This run uses the IHP SG13G2 PDK with a modified .lib file. The gates' delay, capacitance and power values were changed, so the results differ from those of the original IHP SG13G2. The other PDK files (.lef, .gds, wire RC) are unchanged.

$ cat src/rtl/fir_out_stage.sv
// FIR output stage: round-half-up, drop FRAC_SHIFT bits, saturate to OUT_W,
// then buffer in a small FIFO behind a valid/ready interface with a saturation counter.
module fir_out_stage #(
  parameter int IN_W       = 26,
  parameter int OUT_W      = 16,
  parameter int FRAC_SHIFT = 10,
  parameter int DEPTH      = 4
) (
  input  logic             clk,
  input  logic             rst,
  input  logic             in_valid,
  input  logic [IN_W-1:0]  in_data,
  output logic             in_ready,
  output logic             out_valid,
  output logic [OUT_W-1:0] out_data,
  input  logic             out_ready,
  input  logic             clr_cnt,
  output logic [15:0]      sat_count
);

  localparam int PW = (DEPTH > 1) ? $clog2(DEPTH) : 1;
  localparam int CW = PW + 1;
  localparam int RW = IN_W + 1;

  localparam logic signed [RW-1:0] SAT_HI = {{(RW-OUT_W+1){1'b0}}, {(OUT_W-1){1'b1}}};
  localparam logic signed [RW-1:0] SAT_LO = {{(RW-OUT_W+1){1'b1}}, {(OUT_W-1){1'b0}}};
  localparam logic signed [RW-1:0] HALF   = {{(RW-1){1'b0}}, 1'b1} << (FRAC_SHIFT-1);

  logic signed [RW-1:0] in_ext;
  logic signed [RW-1:0] sum_w;
  logic signed [RW-1:0] r_w;

  logic signed [RW-1:0] s1_r_reg;
  logic                 s1_valid_reg;
  logic                 run_reg;

  logic [OUT_W-1:0]     mem_reg [DEPTH];
  logic [PW-1:0]        wr_ptr_reg;
  logic [PW-1:0]        rd_ptr_reg;
  logic [CW-1:0]        count_reg;
  logic [CW-1:0]        count_next;
  logic [15:0]          sat_count_reg;

  logic                 accept;
  logic                 push;
  logic                 pop;
  logic                 sat_hi;
  logic                 sat_lo;
  logic                 sat_flag;
  logic [OUT_W-1:0]     wdata;
  logic [DEPTH-1:0]     we;

  // One extra bit of headroom so adding the rounding constant cannot overflow.
  assign in_ext = {in_data[IN_W-1], in_data};
  assign sum_w  = in_ext + HALF;
  assign r_w    = sum_w >>> FRAC_SHIFT;

  // Occupancy counts the sample held in S1, so a transfer always finds a free slot.
  assign in_ready  = run_reg && ((count_reg + CW'(s1_valid_reg)) < CW'(DEPTH));
  assign accept    = in_valid && in_ready;
  assign out_valid = (count_reg != '0);
  assign pop       = out_valid && out_ready;
  assign push      = s1_valid_reg;
  assign sat_count = sat_count_reg;

  always_comb begin
    sat_hi   = (s1_r_reg > SAT_HI);
    sat_lo   = (s1_r_reg < SAT_LO);
    sat_flag = sat_hi || sat_lo;
    wdata    = s1_r_reg[OUT_W-1:0];
    if (sat_hi) begin
      wdata = SAT_HI[OUT_W-1:0];
    end else if (sat_lo) begin
      wdata = SAT_LO[OUT_W-1:0];
    end
  end

  always_comb begin
    count_next = count_reg;
    if (push && !pop) begin
      count_next = count_reg + CW'(1);
    end else if (!push && pop) begin
      count_next = count_reg - CW'(1);
    end
  end

  always_ff @(posedge clk or negedge rst) begin
    if (!rst) begin
      run_reg       <= 1'b0;
      s1_valid_reg  <= 1'b0;
      s1_r_reg      <= '0;
      wr_ptr_reg    <= '0;
      rd_ptr_reg    <= '0;
      count_reg     <= '0;
      sat_count_reg <= '0;
    end else begin
      run_reg      <= 1'b1;
      s1_valid_reg <= accept;
      if (accept) begin
        s1_r_reg <= r_w;
      end
      if (push) begin
        wr_ptr_reg <= wr_ptr_reg + PW'(1);
      end
      if (pop) begin
        rd_ptr_reg <= rd_ptr_reg + PW'(1);
      end
      count_reg <= count_next;
      if (clr_cnt) begin
        sat_count_reg <= '0;
      end else if (push && sat_flag && (sat_count_reg != 16'hFFFF)) begin
        sat_count_reg <= sat_count_reg + 16'd1;
      end
    end
  end

  genvar gi;
  generate
    for (gi = 0; gi < DEPTH; gi++) begin : g_we
      assign we[gi] = push && (wr_ptr_reg == PW'(gi));
    end
  endgenerate

  // Storage needs no reset: out_data is gated by the occupancy count.
  always_ff @(posedge clk) begin
    for (int i = 0; i < DEPTH; i++) begin
      if (we[i]) begin
        mem_reg[i] <= wdata;
      end
    end
  end

  assign out_data = out_valid ? mem_reg[rd_ptr_reg] : '0;

endmodule

$ cat config.mk
export PLATFORM = ihp-sg13g2
export DESIGN_NAME = fir_out_stage
export DESIGN_NICKNAME = d
export VERILOG_FILES = /design/src/rtl/fir_out_stage.sv
export SDC_FILE = /design/constraint.sdc
export NUM_CORES = 1
export LEC_CHECK = 0
export BUFFER_PORTS_ARGS = -buffer_cell sg13g2_buf_4
export CAP_MARGIN = 20
export CORE_MARGIN = 20
export CORE_UTILIZATION = 51
export CTS_CLUSTER_DIAMETER = 80
export CTS_CLUSTER_SIZE = 4
export DETAILED_ROUTE_END_ITERATION = 12
export GPL_TIMING_DRIVEN = 0
export LIB_FILES = /design/modified/sg13g2_stdcell_typ_1p20V_25C.lib
export PLACE_DENSITY = 0.7
export SETUP_SLACK_MARGIN = 0.1
export SLEW_MARGIN = 20
export SYNTH_ARGS = -nofsm -noshare
export SYNTH_HDL_FRONTEND = slang
export SYNTH_SLANG_ARGS = --single-unit
$ cat constraint.sdc
create_clock -name clk -period 1.1 [get_ports clk]
set_input_delay 0.22 -clock clk [delete_from_list [all_inputs] [get_ports clk]]
set_output_delay 0.22 -clock clk [all_outputs]
set_load 0.01 [all_outputs]
$ cat ihp-sg13g2_excerpts/config.mk
# From ihp-sg13g2/config.mk (excerpt)
# A value set with ?= is a default, which the design's own settings replace.
export DONT_USE_CELLS += \
sg13g2_lgcp_1 \
sg13g2_sighold \
sg13g2_slgcp_1 \
sg13g2_dfrbp_2
export CORE_MARGIN ?= 17.5
export PLACE_DENSITY ?= 0.65
export MIN_ROUTING_LAYER    ?= Metal2
export MAX_ROUTING_LAYER    ?= Metal5
$ cat ihp-sg13g2_excerpts/tech.lef
# From ihp-sg13g2/lef/sg13g2_tech.lef (excerpt)
LAYER Metal2
  TYPE ROUTING ;
  DIRECTION VERTICAL ;
  PITCH 0.48 ;
  WIDTH 0.20 ;
END Metal2
LAYER Metal3
  TYPE ROUTING ;
  DIRECTION HORIZONTAL ;
  PITCH 0.42 ;
  WIDTH 0.20 ;
END Metal3
LAYER Metal4
  TYPE ROUTING ;
  DIRECTION VERTICAL ;
  PITCH 0.48 ;
  WIDTH 0.20 ;
END Metal4
LAYER Metal5
  TYPE ROUTING ;
  DIRECTION HORIZONTAL ;
  PITCH 0.42 ;
  WIDTH 0.20 ;
END Metal5
# From ihp-sg13g2/lef/sg13g2_stdcell.lef (excerpt)
SITE CoreSite
  CLASS CORE ;
  SIZE 0.48 BY 3.78 ;
END CoreSite
$ cat ihp-sg13g2_excerpts/setRC.tcl
# From ihp-sg13g2/setRC.tcl (excerpt)
# Resistance in kohm and capacitance in pF, per um of wire. Final timing uses extracted values instead.
set_layer_rc -layer Metal2 -resistance 2.53519E-03 -capacitance 1.69121E-04
set_layer_rc -layer Metal3 -resistance 1.54329E-03 -capacitance 1.82832E-04
set_layer_rc -layer Metal4 -resistance 6.31424E-04 -capacitance 1.66454E-04
set_layer_rc -layer Metal5 -resistance 6.84051E-04 -capacitance 8.57431E-05
set_wire_rc -signal -resistance 2.07259E-03 -capacitance 1.73072E-04
set_wire_rc -clock -resistance 2.48603E-03 -capacitance 1.44812E-04
$ cat ihp-sg13g2_excerpts/modified/cells.lib
/* modified .lib: these are not the original PDK's values */
/* An excerpt, not the whole library; the values are the modified ones that the flow read. It holds,
   for a selection of cell families, the type with the most total area after synthesis. It also
   covers part of the worst setup path after synthesis. Delay tables are given for some arcs of that
   path, cut to the rows and columns near its slews and loads. Of an arc's conditions, only those
   that set its delay on the path are kept. The other tables are samples, cut to their first index
   points. Everything else is left out. */
/* /design/modified/sg13g2_stdcell_typ_1p20V_25C.lib (modified) */
library (sg13g2_stdcell_typ_1p20V_25C) {
  delay_model : table_lookup;
  capacitive_load_unit (1,pf);
  leakage_power_unit : "1pW";
  time_unit : "1ns";
  voltage_unit : "1V";
  input_threshold_pct_fall : 50;
  input_threshold_pct_rise : 50;
  nom_voltage : 1.2;
  output_threshold_pct_fall : 50;
  output_threshold_pct_rise : 50;
  slew_lower_threshold_pct_fall : 20;
  slew_lower_threshold_pct_rise : 20;
  slew_upper_threshold_pct_fall : 80;
  slew_upper_threshold_pct_rise : 80;
  power_lut_template (POWER_7x7ds1) {
    variable_1 : input_transition_time;
    variable_2 : total_output_net_capacitance;
  }
  lu_table_template (TIMING_DELAY_7x7ds1) {
    variable_1 : input_net_transition;
    variable_2 : total_output_net_capacitance;
  }
  power_lut_template (passive_POWER_7x1ds1) {
    variable_1 : input_transition_time;
  }
  cell (sg13g2_a21oi_1) {
    area : 9.072;
    cell_leakage_power : 175.15;
    pin (Y) {
      direction : "output";
      function : "!((A1*A2)+B1)";
      max_capacitance : 0.3;
      timing () {
        related_pin : "A1";
        timing_sense : negative_unate;
        timing_type : combinational;
        cell_rise (TIMING_DELAY_7x7ds1) {
          index_1 ("0.0186, 0.0966, 0.174");
          index_2 ("0.001, 0.0234, 0.039");
          values ( \
            "0.0342444, 0.130453, 0.196177", \
            "0.0530329, 0.154148, 0.220182", \
            "0.0633177, 0.17407, 0.240944" \
          );
        }
      }
    }
    pin (A1) {
      direction : "input";
      capacitance : 0.00283308;
      rise_capacitance : 0.00280676;
      fall_capacitance : 0.0028594;
    }
    pin (A2) {
      direction : "input";
      capacitance : 0.00286652;
      rise_capacitance : 0.00291007;
      fall_capacitance : 0.00282297;
    }
    pin (B1) {
      direction : "input";
      capacitance : 0.00270559;
      rise_capacitance : 0.00277187;
      fall_capacitance : 0.00263932;
    }
  }
  cell (sg13g2_and2_1) {
    area : 9.072;
    cell_leakage_power : 291.733;
    pin (X) {
      direction : "output";
      function : "(A*B)";
      max_capacitance : 0.3;
      timing () {
        related_pin : "B";
        timing_sense : positive_unate;
        timing_type : combinational;
        cell_fall (TIMING_DELAY_7x7ds1) {
          index_1 ("0.0186, 0.0966, 0.174");
          index_2 ("0.001, 0.0234");
          values ( \
            "0.0571437, 0.109707", \
            "0.0905503, 0.144166", \
            "0.112402, 0.167271" \
          );
        }
      }
    }
    pin (A) {
      direction : "input";
      capacitance : 0.00312735;
      rise_capacitance : 0.00312958;
      fall_capacitance : 0.00312511;
    }
    pin (B) {
      direction : "input";
      capacitance : 0.00311943;
      rise_capacitance : 0.00318508;
      fall_capacitance : 0.00305377;
    }
  }
  cell (sg13g2_buf_1) {
    area : 7.2576;
    cell_leakage_power : 234.975;
    pin (X) {
      direction : "output";
      function : "A";
      max_capacitance : 0.3;
    }
    pin (A) {
      direction : "input";
      capacitance : 0.00205968;
      rise_capacitance : 0.00208638;
      fall_capacitance : 0.00203299;
    }
  }
  cell (sg13g2_buf_2) {
    area : 9.072;
    pin (X) {
      direction : "output";
      function : "A";
      max_capacitance : 0.6;
      timing () {
        related_pin : "A";
        timing_sense : positive_unate;
        timing_type : combinational;
        cell_rise (TIMING_DELAY_7x7ds1) {
          index_1 ("0.0186, 0.0966, 0.174");
          index_2 ("0.078, 0.1296");
          values ( \
            "0.115578, 0.164504", \
            "0.141739, 0.190632", \
            "0.159265, 0.208218" \
          );
        }
      }
    }
    pin (A) {
      direction : "input";
      capacitance : 0.00238353;
      rise_capacitance : 0.00242333;
      fall_capacitance : 0.00234372;
    }
  }
  cell (sg13g2_dfrbpq_1) {
    area : 48.9888;
    cell_leakage_power : 985.296;
    pin (Q) {
      direction : "output";
      function : "IQ";
      max_capacitance : 0.3;
      timing () {
        related_pin : "CLK";
        timing_sense : non_unate;
        timing_type : rising_edge;
        cell_rise (TIMING_DELAY_7x7ds1) {
          index_1 ("0.0186, 0.0966");
          index_2 ("0.001, 0.0234");
          values ( \
            "0.103166, 0.146227", \
            "0.127963, 0.171403" \
          );
        }
      }
    }
    pin (CLK) {
      direction : "input";
      capacitance : 0.00279738;
      rise_capacitance : 0.00299904;
      fall_capacitance : 0.0025621;
      internal_power () {
        rise_power (passive_POWER_7x1ds1) {
          index_1 ("0.0186, 0.0966, 0.174");
          values ( \
            "0.0130352, 0.0125794, 0.0126105" \
          );
        }
      }
    }
    pin (D) {
      direction : "input";
      capacitance : 0.00143382;
      rise_capacitance : 0.00142363;
      fall_capacitance : 0.00144402;
    }
    pin (RESET_B) {
      direction : "input";
      capacitance : 0.00513753;
      rise_capacitance : 0.00514756;
      fall_capacitance : 0.00512916;
    }
    ff (IQ,IQN) {
      clear : "RESET_B'";
      clocked_on : "CLK";
      next_state : "D";
    }
  }
  cell (sg13g2_inv_1) {
    area : 5.4432;
    cell_leakage_power : 73.0837;
    pin (Y) {
      direction : "output";
      function : "!(A)";
      max_capacitance : 0.3;
      timing () {
        related_pin : "A";
        timing_sense : negative_unate;
        timing_type : combinational;
        cell_rise (TIMING_DELAY_7x7ds1) {
          index_1 ("0.0186, 0.0966");
          index_2 ("0.001, 0.0234, 0.039");
          values ( \
            "0.0259115, 0.10697, 0.161453", \
            "0.0501901, 0.160498, 0.217151" \
          );
        }
      }
    }
    pin (A) {
      direction : "input";
      capacitance : 0.00372769;
      rise_capacitance : 0.00379496;
      fall_capacitance : 0.00366042;
    }
  }
  cell (sg13g2_mux4_1) {
    area : 38.1024;
    cell_leakage_power : 613.767;
    pin (X) {
      direction : "output";
      function : "(A0*(!S0*!S1))+(A1*(S0*!S1))+(A2*(!S0*S1))+(A3*(S0*S1))";
      max_capacitance : 0.3;
      timing () {
        related_pin : "S0";
        timing_sense : negative_unate;
        timing_type : combinational;
        when : "(A2 * !A3 * S1)";
        cell_fall (TIMING_DELAY_7x7ds1) {
          index_1 ("0.0966, 0.174");
          index_2 ("0.001, 0.0234, 0.039");
          values ( \
            "0.295379, 0.397191, 0.448012", \
            "0.327203, 0.428904, 0.479173" \
          );
        }
      }
      internal_power () {
        related_pin : "S1";
        rise_power (POWER_7x7ds1) {
          index_1 ("0.0186, 0.0966");
          index_2 ("0.001, 0.0234, 0.039");
          values ( \
            "0.00527989, 0.00549233, 0.00552477", \
            "0.00548821, 0.00574551, 0.00576241" \
          );
        }
      }
    }
    pin (A0) {
      direction : "input";
      capacitance : 0.00319976;
      rise_capacitance : 0.00324976;
      fall_capacitance : 0.00314976;
    }
    pin (A1) {
      direction : "input";
      capacitance : 0.0031737;
      rise_capacitance : 0.00322063;
      fall_capacitance : 0.00312678;
    }
    pin (A2) {
      direction : "input";
      capacitance : 0.00319821;
      rise_capacitance : 0.00324622;
      fall_capacitance : 0.00315019;
    }
    pin (A3) {
      direction : "input";
      capacitance : 0.00326923;
      rise_capacitance : 0.0033159;
      fall_capacitance : 0.00322255;
    }
    pin (S0) {
      direction : "input";
      capacitance : 0.0094861;
      rise_capacitance : 0.0113053;
      fall_capacitance : 0.00766693;
    }
    pin (S1) {
      direction : "input";
      capacitance : 0.00577076;
      rise_capacitance : 0.00583429;
      fall_capacitance : 0.00570722;
    }
  }
  cell (sg13g2_nand2_1) {
    area : 7.2576;
    cell_leakage_power : 173.053;
    pin (Y) {
      direction : "output";
      function : "!(A*B)";
      max_capacitance : 0.3;
      timing () {
        related_pin : "A";
        timing_sense : negative_unate;
        timing_type : combinational;
        cell_rise (TIMING_DELAY_7x7ds1) {
          index_1 ("0.0186, 0.0966, 0.174");
          index_2 ("0.001, 0.0234");
          values ( \
            "0.0159026, 0.0608022", \
            "0.0305939, 0.0906591", \
            "0.0379255, 0.114316" \
          );
        }
      }
    }
    pin (A) {
      direction : "input";
      capacitance : 0.0032611;
      rise_capacitance : 0.00330823;
      fall_capacitance : 0.00321397;
    }
    pin (B) {
      direction : "input";
      capacitance : 0.00336528;
      rise_capacitance : 0.00349851;
      fall_capacitance : 0.00323203;
    }
  }
  cell (sg13g2_nor2b_1) {
    area : 9.072;
    cell_leakage_power : 235.767;
    pin (Y) {
      direction : "output";
      function : "!(A+!B_N)";
      max_capacitance : 0.3;
      timing () {
        related_pin : "A";
        timing_sense : negative_unate;
        timing_type : combinational;
        cell_rise (TIMING_DELAY_7x7ds1) {
          index_1 ("0.0186, 0.0966");
          index_2 ("0.001, 0.0234");
          values ( \
            "0.0286108, 0.136151", \
            "0.0471858, 0.164722" \
          );
        }
      }
    }
    pin (A) {
      direction : "input";
      capacitance : 0.00286501;
      rise_capacitance : 0.00293743;
      fall_capacitance : 0.00279259;
    }
    pin (B_N) {
      direction : "input";
      capacitance : 0.00222061;
      rise_capacitance : 0.00225021;
      fall_capacitance : 0.00219103;
    }
  }
  cell (sg13g2_o21ai_1) {
    area : 9.072;
    cell_leakage_power : 122.841;
    pin (Y) {
      direction : "output";
      function : "!((A1+A2)*B1)";
      max_capacitance : 0.3;
      timing () {
        related_pin : "A1";
        timing_sense : negative_unate;
        timing_type : combinational;
        cell_rise (TIMING_DELAY_7x7ds1) {
          index_1 ("0.0186, 0.0966");
          index_2 ("0.001, 0.0234, 0.039");
          values ( \
            "0.0608258, 0.203501, 0.301195", \
            "0.086767, 0.232989, 0.330942" \
          );
        }
      }
      internal_power () {
        related_pin : "B1";
        rise_power (POWER_7x7ds1) {
          index_1 ("0.0186, 0.0966");
          index_2 ("0.001, 0.0234, 0.039");
          values ( \
            "0.00170888, 0.00222709, 0.0022194", \
            "0.00155412, 0.00198893, 0.00202825" \
          );
        }
      }
    }
    pin (A1) {
      direction : "input";
      capacitance : 0.00468645;
      rise_capacitance : 0.00481521;
      fall_capacitance : 0.0045577;
    }
    pin (A2) {
      direction : "input";
      capacitance : 0.00464343;
      rise_capacitance : 0.00490328;
      fall_capacitance : 0.00438359;
    }
    pin (B1) {
      direction : "input";
      capacitance : 0.00446139;
      rise_capacitance : 0.00458647;
      fall_capacitance : 0.0043363;
    }
  }
  cell (sg13g2_or2_1) {
    area : 9.072;
    cell_leakage_power : 118.342;
    pin (X) {
      direction : "output";
      function : "(A+B)";
      max_capacitance : 0.3;
      timing () {
        related_pin : "A";
        timing_sense : positive_unate;
        timing_type : combinational;
        cell_rise (TIMING_DELAY_7x7ds1) {
          index_1 ("0.0186, 0.0966, 0.174");
          index_2 ("0.001, 0.0234, 0.039");
          values ( \
            "0.043966, 0.095426, 0.129304", \
            "0.0729537, 0.124822, 0.158741", \
            "0.0916477, 0.144194, 0.178081" \
          );
        }
      }
    }
    pin (A) {
      direction : "input";
      capacitance : 0.00259219;
      rise_capacitance : 0.00258227;
      fall_capacitance : 0.0026021;
    }
    pin (B) {
      direction : "input";
      capacitance : 0.00241198;
      rise_capacitance : 0.00246641;
      fall_capacitance : 0.00235753;
    }
  }
  cell (sg13g2_tiehi) {
    area : 7.2576;
    cell_leakage_power : 57.4854;
    pin (L_HI) {
      direction : "output";
      function : "1";
    }
  }
  cell (sg13g2_xor2_1) {
    area : 14.5152;
    cell_leakage_power : 290.163;
    pin (X) {
      direction : "output";
      function : "(A^B)";
      max_capacitance : 0.3;
      timing () {
        related_pin : "A";
        timing_sense : non_unate;
        timing_type : combinational;
        cell_rise (TIMING_DELAY_7x7ds1) {
          index_1 ("0.0186, 0.0966");
          index_2 ("0.001, 0.0234, 0.039");
          values ( \
            "0.060488, 0.196387, 0.289464", \
            "0.0899598, 0.23048, 0.32386" \
          );
        }
      }
    }
    pin (A) {
      direction : "input";
      capacitance : 0.00637725;
      rise_capacitance : 0.00645315;
      fall_capacitance : 0.00630134;
    }
    pin (B) {
      direction : "input";
      capacitance : 0.00570053;
      rise_capacitance : 0.00579061;
      fall_capacitance : 0.00561044;
    }
  }
}
Results with the modified .lib:
# Cells and area after synthesis, for the excerpt's cell types
[synth_cell_usage]
columns = ["lib_cell", "n", "total_area_um2"]
rows = [
  ["dfrbpq_1", 106, 5192.8],
  ["mux4_1", 16, 609.6],
  ["o21ai_1", 62, 562.5],
  ["nand2_1", 73, 529.8],
  ["a21oi_1", 34, 308.4],
  ["buf_1", 36, 261.3],
  ["nor2b_1", 24, 217.7],
  ["xor2_1", 14, 203.2],
  ["and2_1", 17, 154.2],
  ["inv_1", 12, 65.3],
  ["buf_2", 4, 36.3],
  ["or2_1", 3, 27.2],
  ["tiehi", 1, 7.3],
  ["other types (17)", 123, 1516.8],
  ["total", 525, 9692.5],
]

# Worst setup path after synthesis, arc by arc
# Ideal clock, no wire load.
[synth_launch]
kind = "register -> output"
launch_clk_at_ns = 0.0000
[synth_arcs]
columns = ["lib_cell", "arc", "edges", "in_slew_ns", "output_load_pF", "cell_delay_ns", "t_out_ns"]
rows = [
  ["dfrbpq_1", "CLK->Q", "rise->rise", 0.0000, 0.0024, 0.1000, 0.1000],
  ["buf_2", "A->X", "rise->rise", 0.0149, 0.0929, 0.1284, 0.2284],
  ["buf_2", "A->X", "rise->rise", 0.1340, 0.1000, 0.1711, 0.3995],
  ["mux4_1", "S0->X", "rise->fall", 0.1441, 0.0030, 0.3242, 0.7238],
  ["and2_1", "B->X", "fall->fall", 0.0502, 0.0100, 0.0920, 0.8157],
]
[synth_capture]
arrival_ns = 0.8157
t_required_ns = 0.8800
setup_slack_ns = 0.0643

Results with the modified .lib:
==> flow_metrics.tcl <==
set metrics [dict create \
    port_buffers 52 \
    die_x_um 177.9 \
    ant_nets 0 \
    area_delta_synth_final_pct 26.92 \
    crit_arrival_ns 0.94 \
    max-vdd-ir-drop_v 0.03283 \
    fin_skew_ns 0.005152 \
    hold_slack_ns 0.1532 \
    slew_viol_final 0 \
    max_freq_ghz 0.8616 \
    metal4_length_um 441 \
    drt-pass1-iter-count 4 \
    fill_cells 842 \
    fin_cells 725 \
    design.die.area_sq_um 31630 \
    wl_per_cell_um 25.00 \
    timing.final.crit_share_pct 105.5 \
    numCtsBuffers 17 \
    yosysWarnings 1 \
    antenna_found_initial 0 \
    total_power_w 0.01663 \
    hold_buffers 0 \
    route.vias.total 4194 \
    hpwl_um 13400 \
    overflow 0 \
    largest_reg_flops 64 \
    end_kind "output port" \
    wl_metal3_um 8082 \
    drt_first_iter_violations 197 \
    grt_usage_pct 7.962 \
    avgSynthCellArea_sq_um 18.46 \
    wl_um 18130 \
    initial_core_util_pct 53.37 \
    worstSetupStartpointType "flip-flop" \
    post-place-ws_ns -0.4677 \
    ios 65 \
    drc 0 \
    synth-seq-area-share_pct 53.58 \
    cts_tree "done" \
    rsz0062_at_grt "true" \
    drive_above_1_share_pct 15.03 \
    numClockSinks 106 \
    power_density_nw_per_um2 1352 \
    fin_crit_ns 1.161 \
    syn-cell-area_sq_um 9693 \
    netlist_instances 525 \
    status "finished, violations left" \
    finalHoldViolCount 0 \
    worstSetupPathType "flip-flop to output port" \
    place_inst 676 \
    crit_required_ns 0.88 \
    diodes 0 \
    grt_pass1_vias 4423 \
    cts.clk_slew.worst_paths_ns 0.02 \
    leakage_nw 603.5 \
    drt-metal2-wl_um 9602 \
    ys_types 30 \
    grt_pass1_wl_um 28600 \
    synth-main-ff-cell "dfrbpq_1" \
    viasPerCell 5.785 \
    nets 752 \
    n_tap_cell 0 \
    fin_ws_ns -0.06069 \
    place_area_sq_um 11170 \
    hold_class "primary input to flip-flop" \
    rows 35 \
    cts-root-buf "buf_4" \
    clockBufferDepth 2 \
    crit_fanout 8 \
    final_area_sq_um 12300 \
    worstMarginPinSlew_ns 0.3317 \
    violations "fanout limit, setup timing" \
    report.final.setup_viol 15 \
    grt_max_degree 17 \
    gp_congestion 0.5201 \
    core_area_sq_um 18160 \
    die_h_um 177.9 \
    slew_headroom_pct 86.77 \
    drv_fanout 1 \
    synth-seq-cells 106 \
    insertion_delay_ns 0.21 \
    htree_levels 4 \
    drv_cap 0 \
]
==> final timing paths <==
check                                      to  cells past startpoint  slack, ns     startpoint
worst max-delay path              out_data[8]                      7      -0.06  rd_ptr_reg[0]
worst min-delay path            rd_ptr_reg[1]                      3       0.15      out_ready
worst max register to register   s1_r_reg[15]                     10       0.15   count_reg[0]
worst min register to register  mem_reg[1][1]                      2       0.20  mem_reg[1][1]
max in group asynchronous       sat_count[14]                      4       0.46            rst
min in group asynchronous        sat_count[5]                      2       0.25            rst
==> layout make-up <==
cell class	count	area, sq um	share of cell area, %
clock buffer	23	479.0	3.894
sequential	106	5193	42.21
timing repair buffer	113	1499	12.18
inverter	12	65.32	0.5310
multi-input combinational	362	4053	32.95
tie	65	471.7	3.835
buffer	44	540.7	4.395
==> where the power goes <==
part / switching [W] / internal (W) / total, W
clock network: 0.000929 / 0.00163 / 0.00256
registers: 0.000486 / 0.00835 / 0.00883
logic: 0.00217 / 0.00307 / 0.00524
total: 0.00358 / 0.0130 / 0.0166
==> worst max-delay path, cell delays in order, from the launching register on <==
cell and delay [ns]:
dfrbpq_1 0.12, buf_8 0.05, buf_16 0.04, buf_16 0.04, buf_16 0.05, mux4_1 0.29, and2_1 0.08, buf_4 0.05
==> cell usage after synthesis, types with 2 or more instances <==
library cell	count	area (sq um)
buf_8	2	47.17
xor2_1	14	203.2
nor3_1	19	172.4
and2_1	17	154.2
nor2b_1	24	217.7
nor4_2	2	43.55
nand3_1	10	90.72
buf_4	2	29.03
buf_2	4	36.29
or2_1	3	27.22
nand4_1	9	97.98
nor4_1	7	76.20
mux4_1	16	609.6
o21ai_1	62	562.5
inv_1	12	65.32
and4_1	5	72.58
nand2_1	73	529.8
dfrbpq_1	106	5193
nor2_1	11	79.83
a21oi_1	34	308.4
mux2_1	25	453.6
nand2b_1	17	154.2
buf_1	36	261.3
xnor2_1	9	130.6
==> logic make-up after synthesis <==
logic type	share of synthesized area, %
other	0.07488
AND/OR/NAND/NOR	18.14
flip-flops	53.58
buffers and inverters	4.530
AO/OA/AOI/OAI	9.266
XOR/XNOR	3.444
multiplexers	10.97
==> metrics by stage <==
| step | setup TNS, ns | utilization (%) |
|---|---|---|
| after floorplan | 0 | - |
| after global placement | -0.2816 | 60.11 |
| after detailed placement | -5.337 | 61.51 |
| after CTS | -0.6260 | 65.83 |
| after global routing | -1.468 | 67.73 |
| final | -0.4361 | 67.73 |
==> placed cells by master, fill, tap and decap left out <==
cell      count
dfrbpq_1    106
buf_1        74
nand2_1      73
tiehi        65
buf_4        62
o21ai_1      62
a21oi_1      34
buf_8        27
mux2_1       25
nor2b_1      24
nor3_1       19
and2_1       17
nand2b_1     17
mux4_1       16
xor2_1       14
inv_1        12
nor2_1       11
nand3_1      10
buf_2         9
nand4_1       9
xnor2_1       9
buf_16        8
nor4_1        7
and4_1        5
or2_1         3
nor4_2        2
or3_1         1
and3_1        1
a221oi_1      1
nor3_2        1
a21o_1        1
==> metal layers <==
metal   up-vias  global-route usage (%)  share of wire (%)
Metal1     2248                       -                  -
Metal2     1884                   19.94                 53
Metal3       62                   12.69                 45
Metal4        0                 0.05775                2.4
Metal5        -                       0                  0
==> timing repair <==
| item | CTS | global route |
|---|---|---|
| gates cloned | 0 | 0 |
| gates resized for setup | 38 | 19 |
| setup buffers | 7 | 19 |
| endpoints found under the setup margin | 36 | 27 |
| pin swaps | 18 | 7 |
No activity file was read; power rests on OpenSTA's default activity.
